### config.mk
export PLATFORM = asap7
export DESIGN_NAME = execute_stage
export DESIGN_NICKNAME = d
export VERILOG_FILES = /design/src/rtl/cpu_pkg.sv /design/src/rtl/iter_mul.sv /design/src/rtl/execute_stage.sv
export SDC_FILE = /design/constraint.sdc
export NUM_CORES = 1
export LEC_CHECK = 0
export BUFFER_PORTS_ARGS = -buffer_cell BUFx2_ASAP7_75t_R
export CAP_MARGIN = 20
export CORE_MARGIN = 1
export CORE_UTILIZATION = 60
export CORNER = TC
export CTS_BUF_LIST = BUFx16f_ASAP7_75t_R
export DETAILED_ROUTE_END_ITERATION = 10
export MAX_ROUTING_LAYER = M5
export PLACE_DENSITY = 0.81
export SLEW_MARGIN = 20
export SYNTH_ARGS = -nofsm -noshare
export SYNTH_HDL_FRONTEND = slang
export SYNTH_HIERARCHICAL = 1
export SYNTH_MINIMUM_KEEP_SIZE = 0
export SYNTH_SLANG_ARGS = --single-unit
### constraint.sdc
# times in ps, capacitances in fF
create_clock -name clk -period 730 [get_ports clk]
set_input_delay 36.5 -clock clk [delete_from_list [all_inputs] [get_ports clk]]
set_output_delay 36.5 -clock clk [all_outputs]
set_load 1 [all_outputs]
### src/rtl/cpu_pkg.sv
// Shared definitions for the EX stage of the 5-stage MIPS pipeline.
//   - aluop encodings driven by the main decoder in ID
//   - R-type funct codes understood by the ALU
//   - ALU-control opcode and multiplier FSM state enums
//   - small helpers for ALU-control decode and two's-complement magnitude
package cpu_pkg;

  localparam logic [1:0] AOP_ADD   = 2'b00;
  localparam logic [1:0] AOP_SUB   = 2'b01;
  localparam logic [1:0] AOP_RTYPE = 2'b10;
  localparam logic [1:0] AOP_RSVD  = 2'b11;

  localparam logic [5:0] FN_ADD = 6'b100000;
  localparam logic [5:0] FN_SUB = 6'b100010;
  localparam logic [5:0] FN_AND = 6'b100100;
  localparam logic [5:0] FN_OR  = 6'b100101;
  localparam logic [5:0] FN_SLT = 6'b101010;
  localparam logic [5:0] FN_MUL = 6'b011000;

  typedef enum logic [2:0] {
    ALU_NOP,
    ALU_ADD,
    ALU_SUB,
    ALU_AND,
    ALU_OR,
    ALU_SLT,
    ALU_MUL
  } alu_ctl_e;

  typedef enum logic [1:0] {
    MS_IDLE,
    MS_RUN,
    MS_DONE
  } mul_state_e;

  function automatic alu_ctl_e alu_decode(input logic [1:0] aluop,
                                          input logic [5:0] funct);
    alu_ctl_e ctl;
    ctl = ALU_NOP;
    case (aluop)
      AOP_ADD: ctl = ALU_ADD;
      AOP_SUB: ctl = ALU_SUB;
      AOP_RTYPE: begin
        case (funct)
          FN_ADD:  ctl = ALU_ADD;
          FN_SUB:  ctl = ALU_SUB;
          FN_AND:  ctl = ALU_AND;
          FN_OR:   ctl = ALU_OR;
          FN_SLT:  ctl = ALU_SLT;
          FN_MUL:  ctl = ALU_MUL;
          default: ctl = ALU_NOP;
        endcase
      end
      default: ctl = ALU_NOP;
    endcase
    return ctl;
  endfunction

  // Magnitude of a signed 32-bit value; 0x80000000 maps to itself, which is
  // the correct unsigned magnitude 2^31.
  function automatic logic [31:0] abs32(input logic [31:0] v);
    return v[31] ? (~v + 32'd1) : v;
  endfunction

endpackage

### src/rtl/iter_mul.sv
// Iterative 32-step shift-add multiplier returning the low 32 bits of the
// signed product. Operands are converted to magnitudes at start and the
// result is negated when the operand signs differ.
//
// Ports:
//   clk, rst_n   clock, async active-low reset
//   start        latch a/b and begin (only honoured in IDLE)
//   abort        drop any operation in flight and return to IDLE
//   a, b         signed operands
//   busy         high while stepping (RUN)
//   done         high for the single cycle the product is valid (DONE)
//   product_lo   low 32 bits of a*b, valid while done
//
// state   | meaning
// --------+--------------------------------------------------------
// MS_IDLE | waiting for start
// MS_RUN  | one shift-add step per cycle, count 0..31
// MS_DONE | product_lo valid for one cycle, then back to IDLE
module iter_mul
  import cpu_pkg::*;
#(
  parameter int DATA_W = 32
) (
  input  logic              clk,
  input  logic              rst_n,
  input  logic              start,
  input  logic              abort,
  input  logic [DATA_W-1:0] a,
  input  logic [DATA_W-1:0] b,
  output logic              busy,
  output logic              done,
  output logic [DATA_W-1:0] product_lo
);

  mul_state_e        state_q, state_d;
  logic [4:0]        count_q, count_d;
  logic [DATA_W-1:0] mcand_q, mcand_d;
  logic [DATA_W-1:0] mplier_q, mplier_d;
  logic [DATA_W-1:0] acc_q, acc_d;
  logic              neg_q, neg_d;

  always_comb begin
    state_d  = state_q;
    count_d  = count_q;
    mcand_d  = mcand_q;
    mplier_d = mplier_q;
    acc_d    = acc_q;
    neg_d    = neg_q;
    case (state_q)
      MS_IDLE: begin
        if (start && !abort) begin
          state_d  = MS_RUN;
          count_d  = 5'd0;
          mcand_d  = abs32(a);
          mplier_d = abs32(b);
          acc_d    = '0;
          neg_d    = a[DATA_W-1] ^ b[DATA_W-1];
        end
      end
      MS_RUN: begin
        if (abort) begin
          state_d = MS_IDLE;
        end else begin
          if (mplier_q[0]) acc_d = acc_q + mcand_q;
          mcand_d  = mcand_q << 1;
          mplier_d = mplier_q >> 1;
          if (count_q == 5'd31) state_d = MS_DONE;
          else                  count_d = count_q + 5'd1;
        end
      end
      MS_DONE: state_d = MS_IDLE;
      default: state_d = MS_IDLE;
    endcase
  end

  always_ff @(posedge clk or negedge rst_n) begin
    if (!rst_n) begin
      state_q  <= MS_IDLE;
      count_q  <= 5'd0;
      mcand_q  <= '0;
      mplier_q <= '0;
      acc_q    <= '0;
      neg_q    <= 1'b0;
    end else begin
      state_q  <= state_d;
      count_q  <= count_d;
      mcand_q  <= mcand_d;
      mplier_q <= mplier_d;
      acc_q    <= acc_d;
      neg_q    <= neg_d;
    end
  end

  assign busy       = (state_q == MS_RUN);
  assign done       = (state_q == MS_DONE);
  assign product_lo = neg_q ? (~acc_q + 1'b1) : acc_q;

endmodule

### src/rtl/execute_stage.sv
// EX stage of the 5-stage MIPS pipeline: ALU-control decode, ALU, branch
// target add, destination select and the EX/MEM pipeline register. A signed
// multiply runs on iter_mul and stalls the front end until its product is
// ready.
//
// Ports:
//   clk, rst_n                 clock, async active-low reset
//   in_valid, flush            ID/EX holds a real instruction / kill EX
//   wb_ctl, m_ctl, regdst,
//   alusrc, aluop              control from ID/EX
//   npc, rdata1, rdata2,
//   s_extendout, instr_2016,
//   instr_1511                 data from ID/EX
//   stall                      hold PC, IF/ID and ID/EX (combinational)
//   wb_ctlout, branch, memread,
//   memwrite, zero, add_result,
//   alu_result, rdata2out,
//   five_bit_muxout            EX/MEM register contents
module execute_stage
  import cpu_pkg::*;
#(
  parameter int DATA_W = 32,
  parameter int MUL_EN = 1
) (
  input  logic              clk,
  input  logic              rst_n,
  input  logic              in_valid,
  input  logic              flush,
  input  logic [1:0]        wb_ctl,
  input  logic [2:0]        m_ctl,
  input  logic              regdst,
  input  logic              alusrc,
  input  logic [1:0]        aluop,
  input  logic [DATA_W-1:0] npc,
  input  logic [DATA_W-1:0] rdata1,
  input  logic [DATA_W-1:0] rdata2,
  input  logic [DATA_W-1:0] s_extendout,
  input  logic [4:0]        instr_2016,
  input  logic [4:0]        instr_1511,
  output logic              stall,
  output logic [1:0]        wb_ctlout,
  output logic              branch,
  output logic              memread,
  output logic              memwrite,
  output logic              zero,
  output logic [DATA_W-1:0] add_result,
  output logic [DATA_W-1:0] alu_result,
  output logic [DATA_W-1:0] rdata2out,
  output logic [4:0]        five_bit_muxout
);

  localparam bit MUL_ON = (MUL_EN != 0);

  alu_ctl_e          alu_ctl;
  logic [DATA_W-1:0] op_b;
  logic [DATA_W-1:0] alu_out;
  logic [DATA_W-1:0] br_target;
  logic [4:0]        dest;
  logic              is_mul;
  logic              issue_mul;
  logic              stall_int;
  logic              mul_busy;
  logic              mul_done;
  logic [DATA_W-1:0] mul_product;

  logic [1:0]        wb_q, wb_d;
  logic [2:0]        m_q, m_d;
  logic              zero_q, zero_d;
  logic [DATA_W-1:0] add_q, add_d;
  logic [DATA_W-1:0] alu_q, alu_d;
  logic [DATA_W-1:0] rd2_q, rd2_d;
  logic [4:0]        dest_q, dest_d;

  always_comb begin
    alu_ctl   = alu_decode(aluop, s_extendout[5:0]);
    op_b      = alusrc ? s_extendout : rdata2;
    br_target = npc + (s_extendout << 2);
    dest      = regdst ? instr_1511 : instr_2016;
    alu_out   = '0;
    case (alu_ctl)
      ALU_ADD: alu_out = rdata1 + op_b;
      ALU_SUB: alu_out = rdata1 - op_b;
      ALU_AND: alu_out = rdata1 & op_b;
      ALU_OR:  alu_out = rdata1 | op_b;
      ALU_SLT: alu_out = ($signed(rdata1) < $signed(op_b)) ? 32'd1 : 32'd0;
      default: alu_out = '0;
    endcase
  end

  assign is_mul    = MUL_ON && (alu_ctl == ALU_MUL);
  // Issue only from IDLE; in DONE the same mul is still in ID/EX and must
  // not restart.
  assign issue_mul = is_mul && in_valid && !flush && !mul_busy && !mul_done;
  assign stall_int = !flush && (mul_busy || issue_mul);
  // Keep stall quiet while reset is held even if ID/EX shows a mul.
  assign stall     = rst_n && stall_int;

  iter_mul #(.DATA_W(DATA_W)) u_mul (
    .clk        (clk),
    .rst_n      (rst_n),
    .start      (issue_mul),
    .abort      (flush),
    .a          (rdata1),
    .b          (rdata2),
    .busy       (mul_busy),
    .done       (mul_done),
    .product_lo (mul_product)
  );

  // Bubbles clear the controls and leave the data fields untouched.
  always_comb begin
    wb_d   = 2'b00;
    m_d    = 3'b000;
    zero_d = zero_q;
    add_d  = add_q;
    alu_d  = alu_q;
    rd2_d  = rd2_q;
    dest_d = dest_q;
    if (!flush && !stall_int && in_valid) begin
      wb_d   = wb_ctl;
      m_d    = m_ctl;
      alu_d  = mul_done ? mul_product : alu_out;
      zero_d = (alu_d == '0);
      add_d  = br_target;
      rd2_d  = rdata2;
      dest_d = dest;
    end
  end

  always_ff @(posedge clk or negedge rst_n) begin
    if (!rst_n) begin
      wb_q   <= 2'b00;
      m_q    <= 3'b000;
      zero_q <= 1'b0;
      add_q  <= '0;
      alu_q  <= '0;
      rd2_q  <= '0;
      dest_q <= 5'd0;
    end else begin
      wb_q   <= wb_d;
      m_q    <= m_d;
      zero_q <= zero_d;
      add_q  <= add_d;
      alu_q  <= alu_d;
      rd2_q  <= rd2_d;
      dest_q <= dest_d;
    end
  end

  assign wb_ctlout       = wb_q;
  assign branch          = m_q[2];
  assign memread         = m_q[1];
  assign memwrite        = m_q[0];
  assign zero            = zero_q;
  assign add_result      = add_q;
  assign alu_result      = alu_q;
  assign rdata2out       = rd2_q;
  assign five_bit_muxout = dest_q;

endmodule

# --- Word-level counts from Yosys, hierarchy flattened ---
# Cells that the tools add are included.
# Widths: inputs -> output; s select.
word_totals:
  latch_bits: 0
  out_inout_bits: 108
  mem_bits_rw: 0
  word_cells: 103
  mem_bits_ro: 0
  n_memories: 0
  ff_bits: 211
  input_bits: 151
classes:
  n_addsub: 8
  mul: 0
  n_mux: 30
  div_mod_pow: 0
  n_reduce_logical: 23
  bitwise: 6
  eq_ne: 22
  n_lt_le_gt_ge: 1
  shifts: 0
ops:
  columns: ["operator", "n"]
  rows:
  - ["$mux 32", 12]
  - ["$pmux 32 s2", 3]
  - ["$pmux 32 s5", 1]
  - ["$add 32x1->32 const B", 3]
  - ["$add 32x32->32", 3]
  - ["$not 32->32", 3]
  - ["$and 32x32->32", 1]
  - ["$logic_not 32->1", 1]
  - ["$lt 32x32->1", 1]
  - ["$or 32x32->32", 1]
  - ["$sub 32x32->32", 1]
  - ["$eq 6x6->1 const B", 5]
  - ["$mux 5", 4]
  - ["$pmux 3 s6", 1]
  - ["$pmux 5 s2", 1]
  - ["$eq 3x3->1 const B", 3]
  - ["$logic_and 1x1->1", 9]
  - ["$pmux 3 s3", 1]
  - ["$mux 2", 4]
  - ["$reduce_and 4->1", 2]
  - ["$eq 3x2->1 const B", 2]
  - ["$eq 6x5->1 const B", 1]
  - ["$add 5x1->5 const B", 1]
  - ["$eq 5x5->1 const B", 1]
  - ["16 further kinds", 25]

# --- Longest topological paths before layout ---
# Gate-level depths: netlist of the first run.
depth:
  depth_word: 14
  ltp_mapped: 23
  mapped_depth_nobuf: 21

# --- Hierarchy ---
# The synthesis of the first run kept the hierarchy.
modules_own_cells:
  columns: ["module", "seq_area_each_um2", "area_per_inst_um2", "cells_each", "instances"]
  rows:
  - ["execute_stage", 40.562, 198.813, 1664, 1]
  - ["iter_mul", 39.424, 151.326, 1134, 1]

# --- Worst setup path before layout of the first run ---
# Ideal clock, no wire load.
synth_timing:
  path_kind: "input port to flip-flop"
  start: "input alusrc"
  end: "register zero_q, in the netlist zero"
  arrival_ps: 655.5
  setup_ps: 21.3
  required_time_ps: 708.7
  path_buffers: 2
  path_slack_ps: 53.2
  cell_stages: 23
  path_cell_list: "BUFx3 -> BUFx3 -> NAND2x1 -> OAI21x1 -> XNOR2x2 -> AND4x1 -> AND3x1 -> AND4x1 -> AOI211x1 -> NOR2x1 -> OR2x2 -> MAJx2 -> MAJx2 -> MAJx2 -> FAx1 -> AND4x1 -> AOI211x1 -> AO22x1 -> AND4x1 -> AND5x1 -> AND5x1 -> AND4x1 -> AO32x2"
synth_via:
  elab_chain_len: 6
  word_cells_on_any_way: 10
  classes_between: "add/sub: 2; order compare: 1; mux: 4; bitwise: 2; reduce/logical: 1"
synth_rtl:
  columns: ["element", "line_no", "text"]
  rows:
  - ["start: declaration", "execute_stage.sv:32", "input logic alusrc,"]
  - ["$mux 32 *", "execute_stage.sv:76", "op_b = alusrc ? s_extendout : rdata2;"]
  - ["$lt 32x32->1", "execute_stage.sv:85", "ALU_SLT: alu_out = ($signed(rdata1) < $signed(op_b)) ? 32'd1 : 32'd0;"]
  - ["$mux 1", "execute_stage.sv:85", null]
  - ["$pmux 32 s5 *", "execute_stage.sv:80", "case (alu_ctl)"]
  - ["$mux 32 *", "execute_stage.sv:122", "alu_d = mul_done ? mul_product : alu_out;"]
  - ["$logic_not 32->1 *", "execute_stage.sv:123", "zero_d = (alu_d == '0);"]
  - ["end signal: assignment", "execute_stage.sv:142", "zero_q <= zero_d;"]
  - ["end: declaration", "execute_stage.sv:68", "logic zero_q, zero_d;"]
# Every way passes the cells marked *; elsewhere a longest branch is shown, timed or not.
# A chain may end at the register's enable or synchronous reset.

# --- Worst setup path after layout of the first run ---
# Same ends and word-level chain as after synthesis.

==> results of run 1 <==
-- cell families (layout without fill, tap and decap cells) --
kind of cell,after synthesis,in the layout,synth area share [%]
buf+inv,423,619,7.154
xor+xnor,289,289,13.26
fa+ha+maj,106,106,4.097
simple gates,877,877,23.09
flops,211,211,22.84
compound gates,890,890,29.52
other cells,2,211,0.02498
-- through the flow --
step                      instance area [um^2]  total power [mW]  hold WS [ps]  setup WS (ps)
final                                    383.6             1.297         6.468          71.18
after global routing                     383.6             1.330         3.864          62.45
after CTS                                383.1             1.289        0.5389          88.08
after detailed placement                 375.2            0.9982         32.78          7.218
after global placement                   375.2            0.9892         33.01          15.67
after floorplan                          359.3            0.8670         15.34          53.23
-- registers in the layout (all words and copies together) (netlist names) --
signal,flops
wb_ctlout,2
u_mul/state_q,2
u_mul/mplier_q,32
zero,1
five_bit_muxout,5
add_result,32
u_mul/mcand_q,32
u_mul/acc_q,32
rdata2out,32
u_mul/neg_q,1
m_q,3
alu_result,32
u_mul/count_q,5
-- cells in the final DEF, fill, tap and decap left out, types with 7 or more instances in the layout --
cell type and n:
AO211x2 14, OR4x1 64, INVx1 237, OR3x1 114, MAJx2 100, AOI21x1 96, AOI211x1 19, OR5x1 10
XNOR2x2 193, AND2x2 250, AO22x1 11, NAND2x1 130, OA31x2 7, OA22x2 16, AND5x1 10, AND4x1 51
BUFx6f 8, OR2x2 62, AND3x1 79, AO32x1 18, TIEHIx1 211, AO221x1 43, BUFx2 282, OAI22x1 17
NAND3x1 8, OA211x2 117, BUFx3 63, AO31x2 16, BUFx16f 15, NOR2x1 85, DFFASRHQNx1 211, AO21x1 261
NOR3x1 8, OA21x2 148, AOI221x1 10, XOR2x2 90, OAI21x1 77
-- cell type report --
| cell class | instances | area (um^2) |
|---|---|---|
| Inverter | 239 | 10.48 |
| Tie cell | 211 | 9.229 |
| Fill cell | 3021 | 195.2 |
| Tap cell | 178 | 5.190 |
| Sequential cell | 211 | 79.99 |
| Clock inverter | 11 | 1.196 |
| Multi-Input combinational cell | 2162 | 245.0 |
| Timing Repair Buffer | 354 | 27.67 |
| Clock buffer | 15 | 4.811 |
-- power by group through the flow --
stage | logic, mW | clock network [mW] | registers [mW]
after floorplan | 0.510 | 0 | 0.357
after global placement | 0.611 | 0 | 0.378
after detailed placement | 0.619 | 0 | 0.379
after CTS | 0.624 | 0.292 | 0.373
after global routing | 0.652 | 0.303 | 0.375
final | 0.633 | 0.291 | 0.373
-- layer usage --
metal | vias up | global-route usage, % | wire [um]
M4 | 363 | 4.086 | 1352
M3 | 2633 | 34.70 | 4795
M6 | 0 | - | 0
M2 | 16240 | 36.58 | 3028
M7 | - | - | 0
M1 | 10420 | - | -
M5 | 0 | 3.968 | 463
-- path summary, 6_finish.rpt --
path	from	to	slack (ps)	depth (start not counted)
max	alusrc	zero$_DFFE_PN0P_	71	23
min	instr_1511[3]	five_bit_muxout[3]$_DFFE_PN0P_	6	4
max reg2reg	u_mul/acc_q[2]$_DFFE_PN0P_	zero$_DFFE_PN0P_	152	13
min reg2reg	u_mul/mplier_q[7]$_DFFE_PN0P_	u_mul/mplier_q[7]$_DFFE_PN0P_	56	1
max in group asynchronous	rst_n	u_mul/acc_q[6]$_DFFE_PN0P_	570	4
min in group asynchronous	rst_n	add_result[28]$_DFFE_PN0P_	17	3
-- worst register-to-register path: stages, from the launching register on --
cell	delay, ps
DFFASRHQNx1	99
AND5x2	60
AND5x2	48
AND5x2	52
AND4x2	46
AND3x2	41
AND2x4	28
AO21x2	25
XNOR2x1	22
INVx1	12
AO32x1	40
OA211x2	46
AND4x1	17
AO32x2	34
==> flow_summary_export.csv, run 1 <==
group,metric,value,unit
run_status,status,"completed",
worst_setup_path,cp_top_family,"compound AO/OA/AOI/OAI gates",
power,p_clk_share,22.5,%
power,leakage,296.8,nW
floorplanning,io_pins,259,
clock_tree,tritoncts,"built",
floorplanning,rows,89,
worst_setup_path,critPathBufInv,3,
clock_tree,clock_latency,73,ps
sta,skew,7.791,ps
grt,grt_max_degree,119,
floorplanning,core_area,578.7,um^2
final_layout,antennaDiodeCount,0,
synth,synthFlopType,"DFFASRHQNx1",
grt,track_usage,21.26,%
clock_tree,clockBufferDepth,3,
clock_tree,clock_sink_count,211,
worst_setup_path,cpMaxStageDelayCell,"AND5x1",
final_layout,area.growth.synth_to_final,9.552,%
synth,synth-async-reset-ratio,100.0,%
grt,gr-total-overflow,0,
floorplanning,die-area,684.2,um^2
power,combPwrFrac,48.8,%
route,ant_nets,0,
worst_setup_path,cp.arrival,710,ps
synth,yosysWarnings,33,
worst_setup_path,crit_fanout,14,
sta,hold_viol_final,0,
power,vdd_drop_max,1848,uV
worst_setup_path,worstPathCellList,"BUFx3, INVx1, BUFx3, AO21x1, AOI22x1, AO22x1, AO21x1, AO21x2, AOI211x1, NOR2x1, OR2x2, MAJx2, MAJx2, MAJx2, FAx1, AND4x1, AOI211x1, AO22x1, AND4x1, AND5x1, AND5x1, AND4x1, AO32x2",
sta,slew_violations,0,
route,wl_per_cell,2.851,um
run,max_cap_violations,0,
clock_tree,htreeDepth,1,
place,dp_cells,3328,
route,vias_per_cell,8.773,
place,io_buffers,258,
route,drcViolationCount,0,
floorplanning,die_x,26.16,um
sta,max_freq,1.518,GHz
final_layout,nets,3351,
sta,post-route-min-period,658.8,ps
route,drtIter0Drc,789,
power,p_int,0.7976,mW
place,gp_congestion,0.7714,
grt,grt_pass1_vias,26180,
clock_tree,hold_buffers,26,
synth,yosys.area.top_type_share,22.84,%
synth,syn_inst,2798,
clock_tree,clk_pin_slew,16,ps
floorplanning,initial_utilization,60.50,%
synth,synth_common_cells,"AO21x1 (261), AND2x2 (250), INVx1 (238), DFFASRHQNx1 (211), XNOR2x2 (193)",
synth,yosysMostFrequentCell,"AO21x1",
clock_tree,cts_made_buffers,15,
sta,setup_viol,0,
sta,maxSlewHeadroom,36.44,%
synth,syn_area_per_cell,0.1251,um^2
synth,yosysTopAreaCell,"DFFASRHQNx1",
power,seq_power_share,28.7,%
sta,rsz0062_at_grt,"no",
final_layout,stdcell_count,3381,
synth,ys_types,51,
sta,tightest_slew,203.4,ps
worst_setup_path,critPathMaxStageDelay,47,ps
power,power_density,3382,nW/um^2
final_layout,drive_gt1_share,44.18,%
power,p_sw,0.4995,mW
route,dr_total_vias,29660,
grt,grt_pass1_wl,14270,um
final_layout,post-route-util,66.28,%
worst_setup_path,cp-start-kind,"input pin",
min_path,hold_class,"in -> reg",
clock_tree,cts_root_buffer,"BUFx16f",
route,drt_pass1_iterations,7,
floorplanning,die_y,26.16,um
worst_setup_path,endpoint_kind,"register",
synth,synth-seq-area-share,22.84,%
power,p_sw_share,38.50,%
sta,fin_crit_sh,90.25,%
synth,ys_seq_elements,211,
synth,synth_area_leaders,"DFFASRHQNx1 (23%), XNOR2x2 (8.8%), AO21x1 (6.5%), AND2x2 (6.2%), OA21x2 (4.3%)",
worst_setup_path,crit_required,781,ps
route,totalWireLength,9640,um
sta,setup_tns,0,ps
clock_tree,cts_setup_buffers,0,
worst_setup_path,critical_path_class,"in -> reg",
clock_tree,cts_resized,0,
synth,synth.cell_area,350.1,um^2
place,hpwl,7566,um
Note: power is estimated with default switching activity, not from simulation.
==> run 2, diff against run 1 <==
--- a/config.mk
+++ b/config.mk
@@ -13,7 +13,7 @@
 export CTS_BUF_LIST = BUFx16f_ASAP7_75t_R
 export DETAILED_ROUTE_END_ITERATION = 10
 export MAX_ROUTING_LAYER = M5
-export PLACE_DENSITY = 0.81
+export PLACE_DENSITY = 0.8
 export SLEW_MARGIN = 20
 export SYNTH_ARGS = -nofsm -noshare
 export SYNTH_HDL_FRONTEND = slang
==> flow_summary_export.csv, run 2 (synthesized netlist as in run 1, its figures left out) <==
group,metric,value,unit
floorplanning,io_pins,259,
clock_tree,clock_latency,71,ps
place,dp_slack,12.02,ps
grt,grt_pass1_wl,14240,um
route,totalWireLength,9649,um
final_layout,fin_area,383.1,um^2
sta,hold_viol_final,0,
sta,max_freq,1.522,GHz
worst_setup_path,critical_path_class,"in -> reg",
place,hpwl,7601,um
place,dpl_cell_area,375.3,um^2
floorplanning,rows,89,
sta,post-route-min-period,657.2,ps
floorplanning,die-area,684.2,um^2
place,gp_congestion,0.7992,
sta,maxSlewHeadroom,25.90,%
route,ant_nets,0,
sta,setup_viol,0,
sta,rsz0062_at_grt,"no",
sta,fin_crit_sh,90.03,%
worst_setup_path,cpMaxStageDelayCell,"AND5x1",
worst_setup_path,critPathMaxStageDelay,47,ps
sta,layout_setup_ws,72.81,ps
route,wl_per_cell,2.859,um
power,leakage,296.5,nW
worst_setup_path,r2r_cells,13,
clock_tree,cts_root_buffer,"BUFx16f",
worst_setup_path,endpoint_kind,"register",
final_layout,antennaDiodeCount,0,
worst_setup_path,cp.arrival,706,ps
sta,slew_violations,0,
power,power_density,3360,nW/um^2
min_path,whs_path_depth,4,
final_layout,final_common_cell,"BUFx2",
floorplanning,initial_utilization,60.50,%
clock_tree,cts_made_buffers,15,
clock_tree,clk_pin_slew,18,ps
clock_tree,htreeDepth,1,
final_layout,post-route-util,66.20,%
run,max_cap_violations,0,
floorplanning,core_area,578.7,um^2
route,wl_m4,1317,um
sta,setup_tns,0,ps
route,dr_total_vias,29430,
floorplanning,die_y,26.16,um
route,drcViolationCount,0,
route,drtIter0Drc,835,
grt,track_usage,21.26,%
grt,grt_pass1_vias,25960,
final_layout,layout_common_cells,"BUFx2 (277), AO21x1 (261), AND2x2 (250), INVx1 (239)",
worst_setup_path,cp_common_cell,"AND4x1",
worst_setup_path,crit_fanout,8,
place,io_buffers,258,
final_layout,area.growth.synth_to_final,9.419,%
clock_tree,clockBufferDepth,3,
min_path,hold_class,"in -> reg",
worst_setup_path,critPathBufInv,2,
sta,tightest_slew,237.1,ps
floorplanning,die_x,26.16,um
sta,skew,6.223,ps
worst_setup_path,worstPathCellList,"BUFx3, INVx1, AO21x1, XNOR2x2, AND4x1, AND3x1, AND4x1, AOI211x1, NOR2x1, OR2x2, MAJx2, MAJx2, MAJx2, FAx1, AND4x1, AOI211x1, AO22x1, AND4x1, AND5x1, AND5x1, AND4x1, AO32x2",
final_layout,drive_gt1_share,44.01,%
worst_setup_path,cp-start-kind,"input pin",
worst_setup_path,cp_num_cells,22,
worst_setup_path,r2r_slack,156,ps
route,drt-m2-wl,3086,um
power,vdd_drop_max,1706,uV
grt,gr-total-overflow,0,
clock_tree,clock_sink_count,211,
grt,grt_max_degree,119,
run_status,status,"completed",
route,route.m3.wl,4749,um
route,drt_pass1_iterations,6,
clock_tree,tritoncts,"built",
worst_setup_path,crit_required,779,ps
worst_setup_path,cp_top_family,"simple AND/OR/NAND/NOR gates",
final_layout,nets,3346,
route,vias_per_cell,8.719,
run 2: routing by layer:
layer,global-route usage (%),part of all wire (%),up-vias
M7,-,0,-
M6,-,0,0
M5,4.584,5.1,0
M4,4.206,14,363
M3,34.20,49,2564
M2,36.50,32,16090
M1,-,-,10410
run 2: final timing paths:
kind	start	endpoint
worst max-delay path	alusrc	zero$_DFFE_PN0P_
worst min-delay path	instr_2016[0]	five_bit_muxout[0]$_DFFE_PN0P_
worst max register to register	u_mul/acc_q[2]$_DFFE_PN0P_	zero$_DFFE_PN0P_
worst min register to register	u_mul/mplier_q[9]$_DFFE_PN0P_	u_mul/mplier_q[9]$_DFFE_PN0P_
max in group asynchronous	rst_n	rdata2out[28]$_DFFE_PN0P_
min in group asynchronous	rst_n	m_q[2]$_DFF_PN0_
run 2: stage by stage:
stage / hold slack (ps) / power, mW / cells
2_1_floorplan: 15.34 / 0.8670 / 3007
3_3_place_gp: 29.85 / 0.9916 / 3327
3_5_place_dp: 29.69 / 0.9997 / 3327
4_1_cts: 0.04311 / 1.278 / 3373
5_1_grt: 4.397 / 1.319 / 3375
6_report: 6.291 / 1.287 / 3375
run 2: worst min-delay path, cell delays in order:
cell	delay [ps]
BUFx2	15
INVx1	7
OA211x2	25
AOI21x1	9
run 2: power breakdown:
group / switching (mW) / internal (mW) / leakage, nW
combinational: 0.318 / 0.316 / 250
sequential: 0.0396 / 0.333 / 37.8
clock: 0.135 / 0.146 / 8.26
total: 0.492 / 0.795 / 296
run 2: final cells by class:
class                   count  area (um^2)
flip-flops and latches    211        79.99
clock buffers              15        4.811
inverters                 239        10.48
multi-input cells        2162        245.0
well taps                 178        5.190
repair buffers            349        27.77
tie cells                 211        9.229
fillers                  2991        195.6
clock inverters            10       0.6269
run 2: timing repair:
action                     CTS  global route
hold buffers                21             0
hold endpoints to repair    23             0
setup buffers                0             0
gates resized for setup      0             0
setup endpoints to repair    0             0
==> run 3, diff against run 2 <==
--- a/config.mk
+++ b/config.mk
@@ -5,15 +5,18 @@
 export SDC_FILE = /design/constraint.sdc
 export NUM_CORES = 1
 export LEC_CHECK = 0
+export ABC_CLOCK_PERIOD_IN_PS = 730
 export BUFFER_PORTS_ARGS = -buffer_cell BUFx2_ASAP7_75t_R
 export CAP_MARGIN = 20
+export CELL_PAD_IN_SITES_DETAIL_PLACEMENT = 0
+export CELL_PAD_IN_SITES_GLOBAL_PLACEMENT = 1
 export CORE_MARGIN = 1
-export CORE_UTILIZATION = 60
+export CORE_UTILIZATION = 45
 export CORNER = TC
 export CTS_BUF_LIST = BUFx16f_ASAP7_75t_R
 export DETAILED_ROUTE_END_ITERATION = 10
 export MAX_ROUTING_LAYER = M5
-export PLACE_DENSITY = 0.8
+export PLACE_DENSITY = 0.77
 export SLEW_MARGIN = 20
 export SYNTH_ARGS = -nofsm -noshare
 export SYNTH_HDL_FRONTEND = slang
==> flow_summary_export.csv, run 3 (synthesized netlist as in run 1, its figures left out) <==
group,metric,value,unit
route,wl_per_cell,2.997,um
worst_setup_path,crit_fanout,8,
final_layout,layout_common_cells,"BUFx2 (281), AO21x1 (261), AND2x2 (250), INVx1 (239)",
route,dr_total_vias,29220,
route,drcViolationCount,0,
final_layout,final_common_cell,"BUFx2",
floorplanning,die_y,29.89,um
worst_setup_path,cpMaxStageDelayCell,"AND5x1",
min_path,hold_class,"in -> async",
clock_tree,clk_pin_slew,15,ps
sta,rsz0062_at_grt,"no",
power,vdd_drop_max,2212,uV
worst_setup_path,critical_path_class,"in -> reg",
final_layout,post-route-util,50.37,%
clock_tree,clock_sink_count,211,
worst_setup_path,r2r-end,"u_mul/acc_q[30]$_DFFE_PN0P_",
worst_setup_path,regToRegStartpoint,"u_mul/state_q[0]$_DFFE_PN0P_",
clock_tree,cts_root_buffer,"BUFx16f",
floorplanning,initial_utilization,45.19,%
worst_setup_path,critPathLaunch,"alusrc",
floorplanning,die-area,893.7,um^2
clock_tree,clockBufferDepth,3,
grt,grt_pass1_wl,15130,um
final_layout,nets,3390,
sta,max_freq,1.504,GHz
route,vias_per_cell,8.349,
worst_setup_path,critPathMaxStageDelay,50,ps
route,drt_pass1_iterations,4,
sta,fin_crit_sh,91.08,%
route,drtIter0Drc,652,
sta,skew,8.731,ps
sta,setup_viol,0,
clock_tree,tritoncts,"built",
sta,maxSlewHeadroom,31.21,%
place,io_buffers,258,
floorplanning,rows,103,
final_layout,fin_area,390.4,um^2
grt,gr-total-overflow,0,
route,wl_m4,1096,um
final_layout,area.growth.synth_to_final,11.48,%
worst_setup_path,r2r_slack,134,ps
worst_setup_path,endpoint_kind,"register",
power,power_density,3397,nW/um^2
clock_tree,htreeDepth,1,
clock_tree,cts_setup_buffers,0,
run,max_cap_violations,0,
place,hpwl,8324,um
worst_setup_path,crit_required,780,ps
route,totalWireLength,10490,um
route,route.m3.wl,5113,um
worst_setup_path,cp-start-kind,"input pin",
sta,slew_violations,0,
route,drt-m2-wl,3786,um
sta,post-route-min-period,664.9,ps
sta,hold_ws,8.313,ps
sta,tightest_slew,220.1,ps
place,dpl_cell_area,380.8,um^2
grt,grt_pass1_vias,25780,
route,top_layer,"M5",
floorplanning,die_x,29.89,um
worst_setup_path,worstPathCellList,"BUFx3, INVx1, BUFx3, AO21x1, AOI22x1, AO22x1, AO21x1, AO21x2, AOI211x1, NOR2x1, OR2x2, MAJx2, MAJx2, MAJx2, FAx1, AND4x1, AOI211x1, AO22x1, AND4x1, AND5x1, AND5x1, AND4x1, AO32x2",
run_status,status,"completed",
final_layout,antennaDiodeCount,0,
floorplanning,io_pins,259,
clock_tree,cts_made_buffers,16,
worst_setup_path,crit_end,"zero$_DFFE_PN0P_",
place,gp_congestion,0.7418,
grt,grt_max_degree,119,
worst_setup_path,r2r_cells,13,
final_layout,fill_cells,4221,
floorplanning,core_area,774.9,um^2
worst_setup_path,cp.arrival,715,ps
clock_tree,clock_latency,76,ps
sta,hold_viol_final,0,
grt,track_usage,17.58,%
power,leakage,302.9,nW
final_layout,drive_gt1_share,44.79,%
sta,setup_tns,0,ps
route,ant_nets,0,
==> run 3: cell types whose count changed in the layout (fill, tap and decap cells not counted), sizes merged <==
cell / previous run / this run
BUF: 364 / 409
INV: 249 / 248
CKINVDC: 0 / 1
==> run 3: area by class of cell <==
type | count | area [um^2] | share of cell area (%)
tap | 258 | 7.523 | 1.927
sequential | 211 | 79.99 | 20.49
clock inverter | 10 | 0.9769 | 0.2503
clock buffer | 17 | 5.453 | 1.397
tie | 211 | 9.229 | 2.364
timing repair buffer | 392 | 31.68 | 8.116
multi-input combinational | 2162 | 245.0 | 62.77
inverter | 239 | 10.48 | 2.686
==> run 3: metrics by stage <==
stage / total power, mW / setup slack [ps] / std cells
floorplan: 0.8670 / 53.23 / 3007
global placement: 1.007 / 11.74 / 3443
detailed placement: 1.013 / 4.540 / 3443
CTS: 1.323 / 87.38 / 3495
global route: 1.365 / 55.87 / 3500
finish: 1.326 / 65.08 / 3500
==> run 3: how the worst min path moves through the flow <==
stage / from / end / slack, ps / cells past startpoint
floorplan: rst_n / add_result[0]$_DFFE_PN0P_ / 15 / 0
global placement: rst_n / m_q[1]$_DFF_PN0_ / 48 / 1
detailed placement: rst_n / m_q[1]$_DFF_PN0_ / 48 / 1
CTS: rdata2[8] / rdata2out[8]$_DFFE_PN0P_ / 1 / 3
global route: instr_1511[3] / five_bit_muxout[3]$_DFFE_PN0P_ / 4 / 4
finish: rst_n / m_q[1]$_DFF_PN0_ / 8 / 3
==> run 3: report_power, final <==
group	total, mW	switching [mW]	leakage, nW	internal [mW]
Sequential	0.372	0.0384	37.8	0.334
Clock	0.309	0.143	9.53	0.166
Combinational	0.645	0.323	256	0.321
Total	1.33	0.505	303	0.821
==> run 3: critical path: cells and delay by family <==
kind | cells | cell delay [ps]
compound gates | 9 | 245
simple gates | 7 | 226
buf+inv | 3 | 97
fa+ha+maj | 4 | 103
==> run 3: repair_timing <==
action,4_1_cts,5_1_grt
resized for setup,0,0
hold buffers,25,0
hold endpoints to repair,62,0
==> run 3: routing by layer <==
metal | vias to the layer above | GRT usage [%]
M1 | 10500 | -
M2 | 16470 | 30.01
M3 | 1958 | 28.04
M4 | 292 | 3.963
M5 | 0 | 3.726
M6 | 0 | -
M7 | - | -
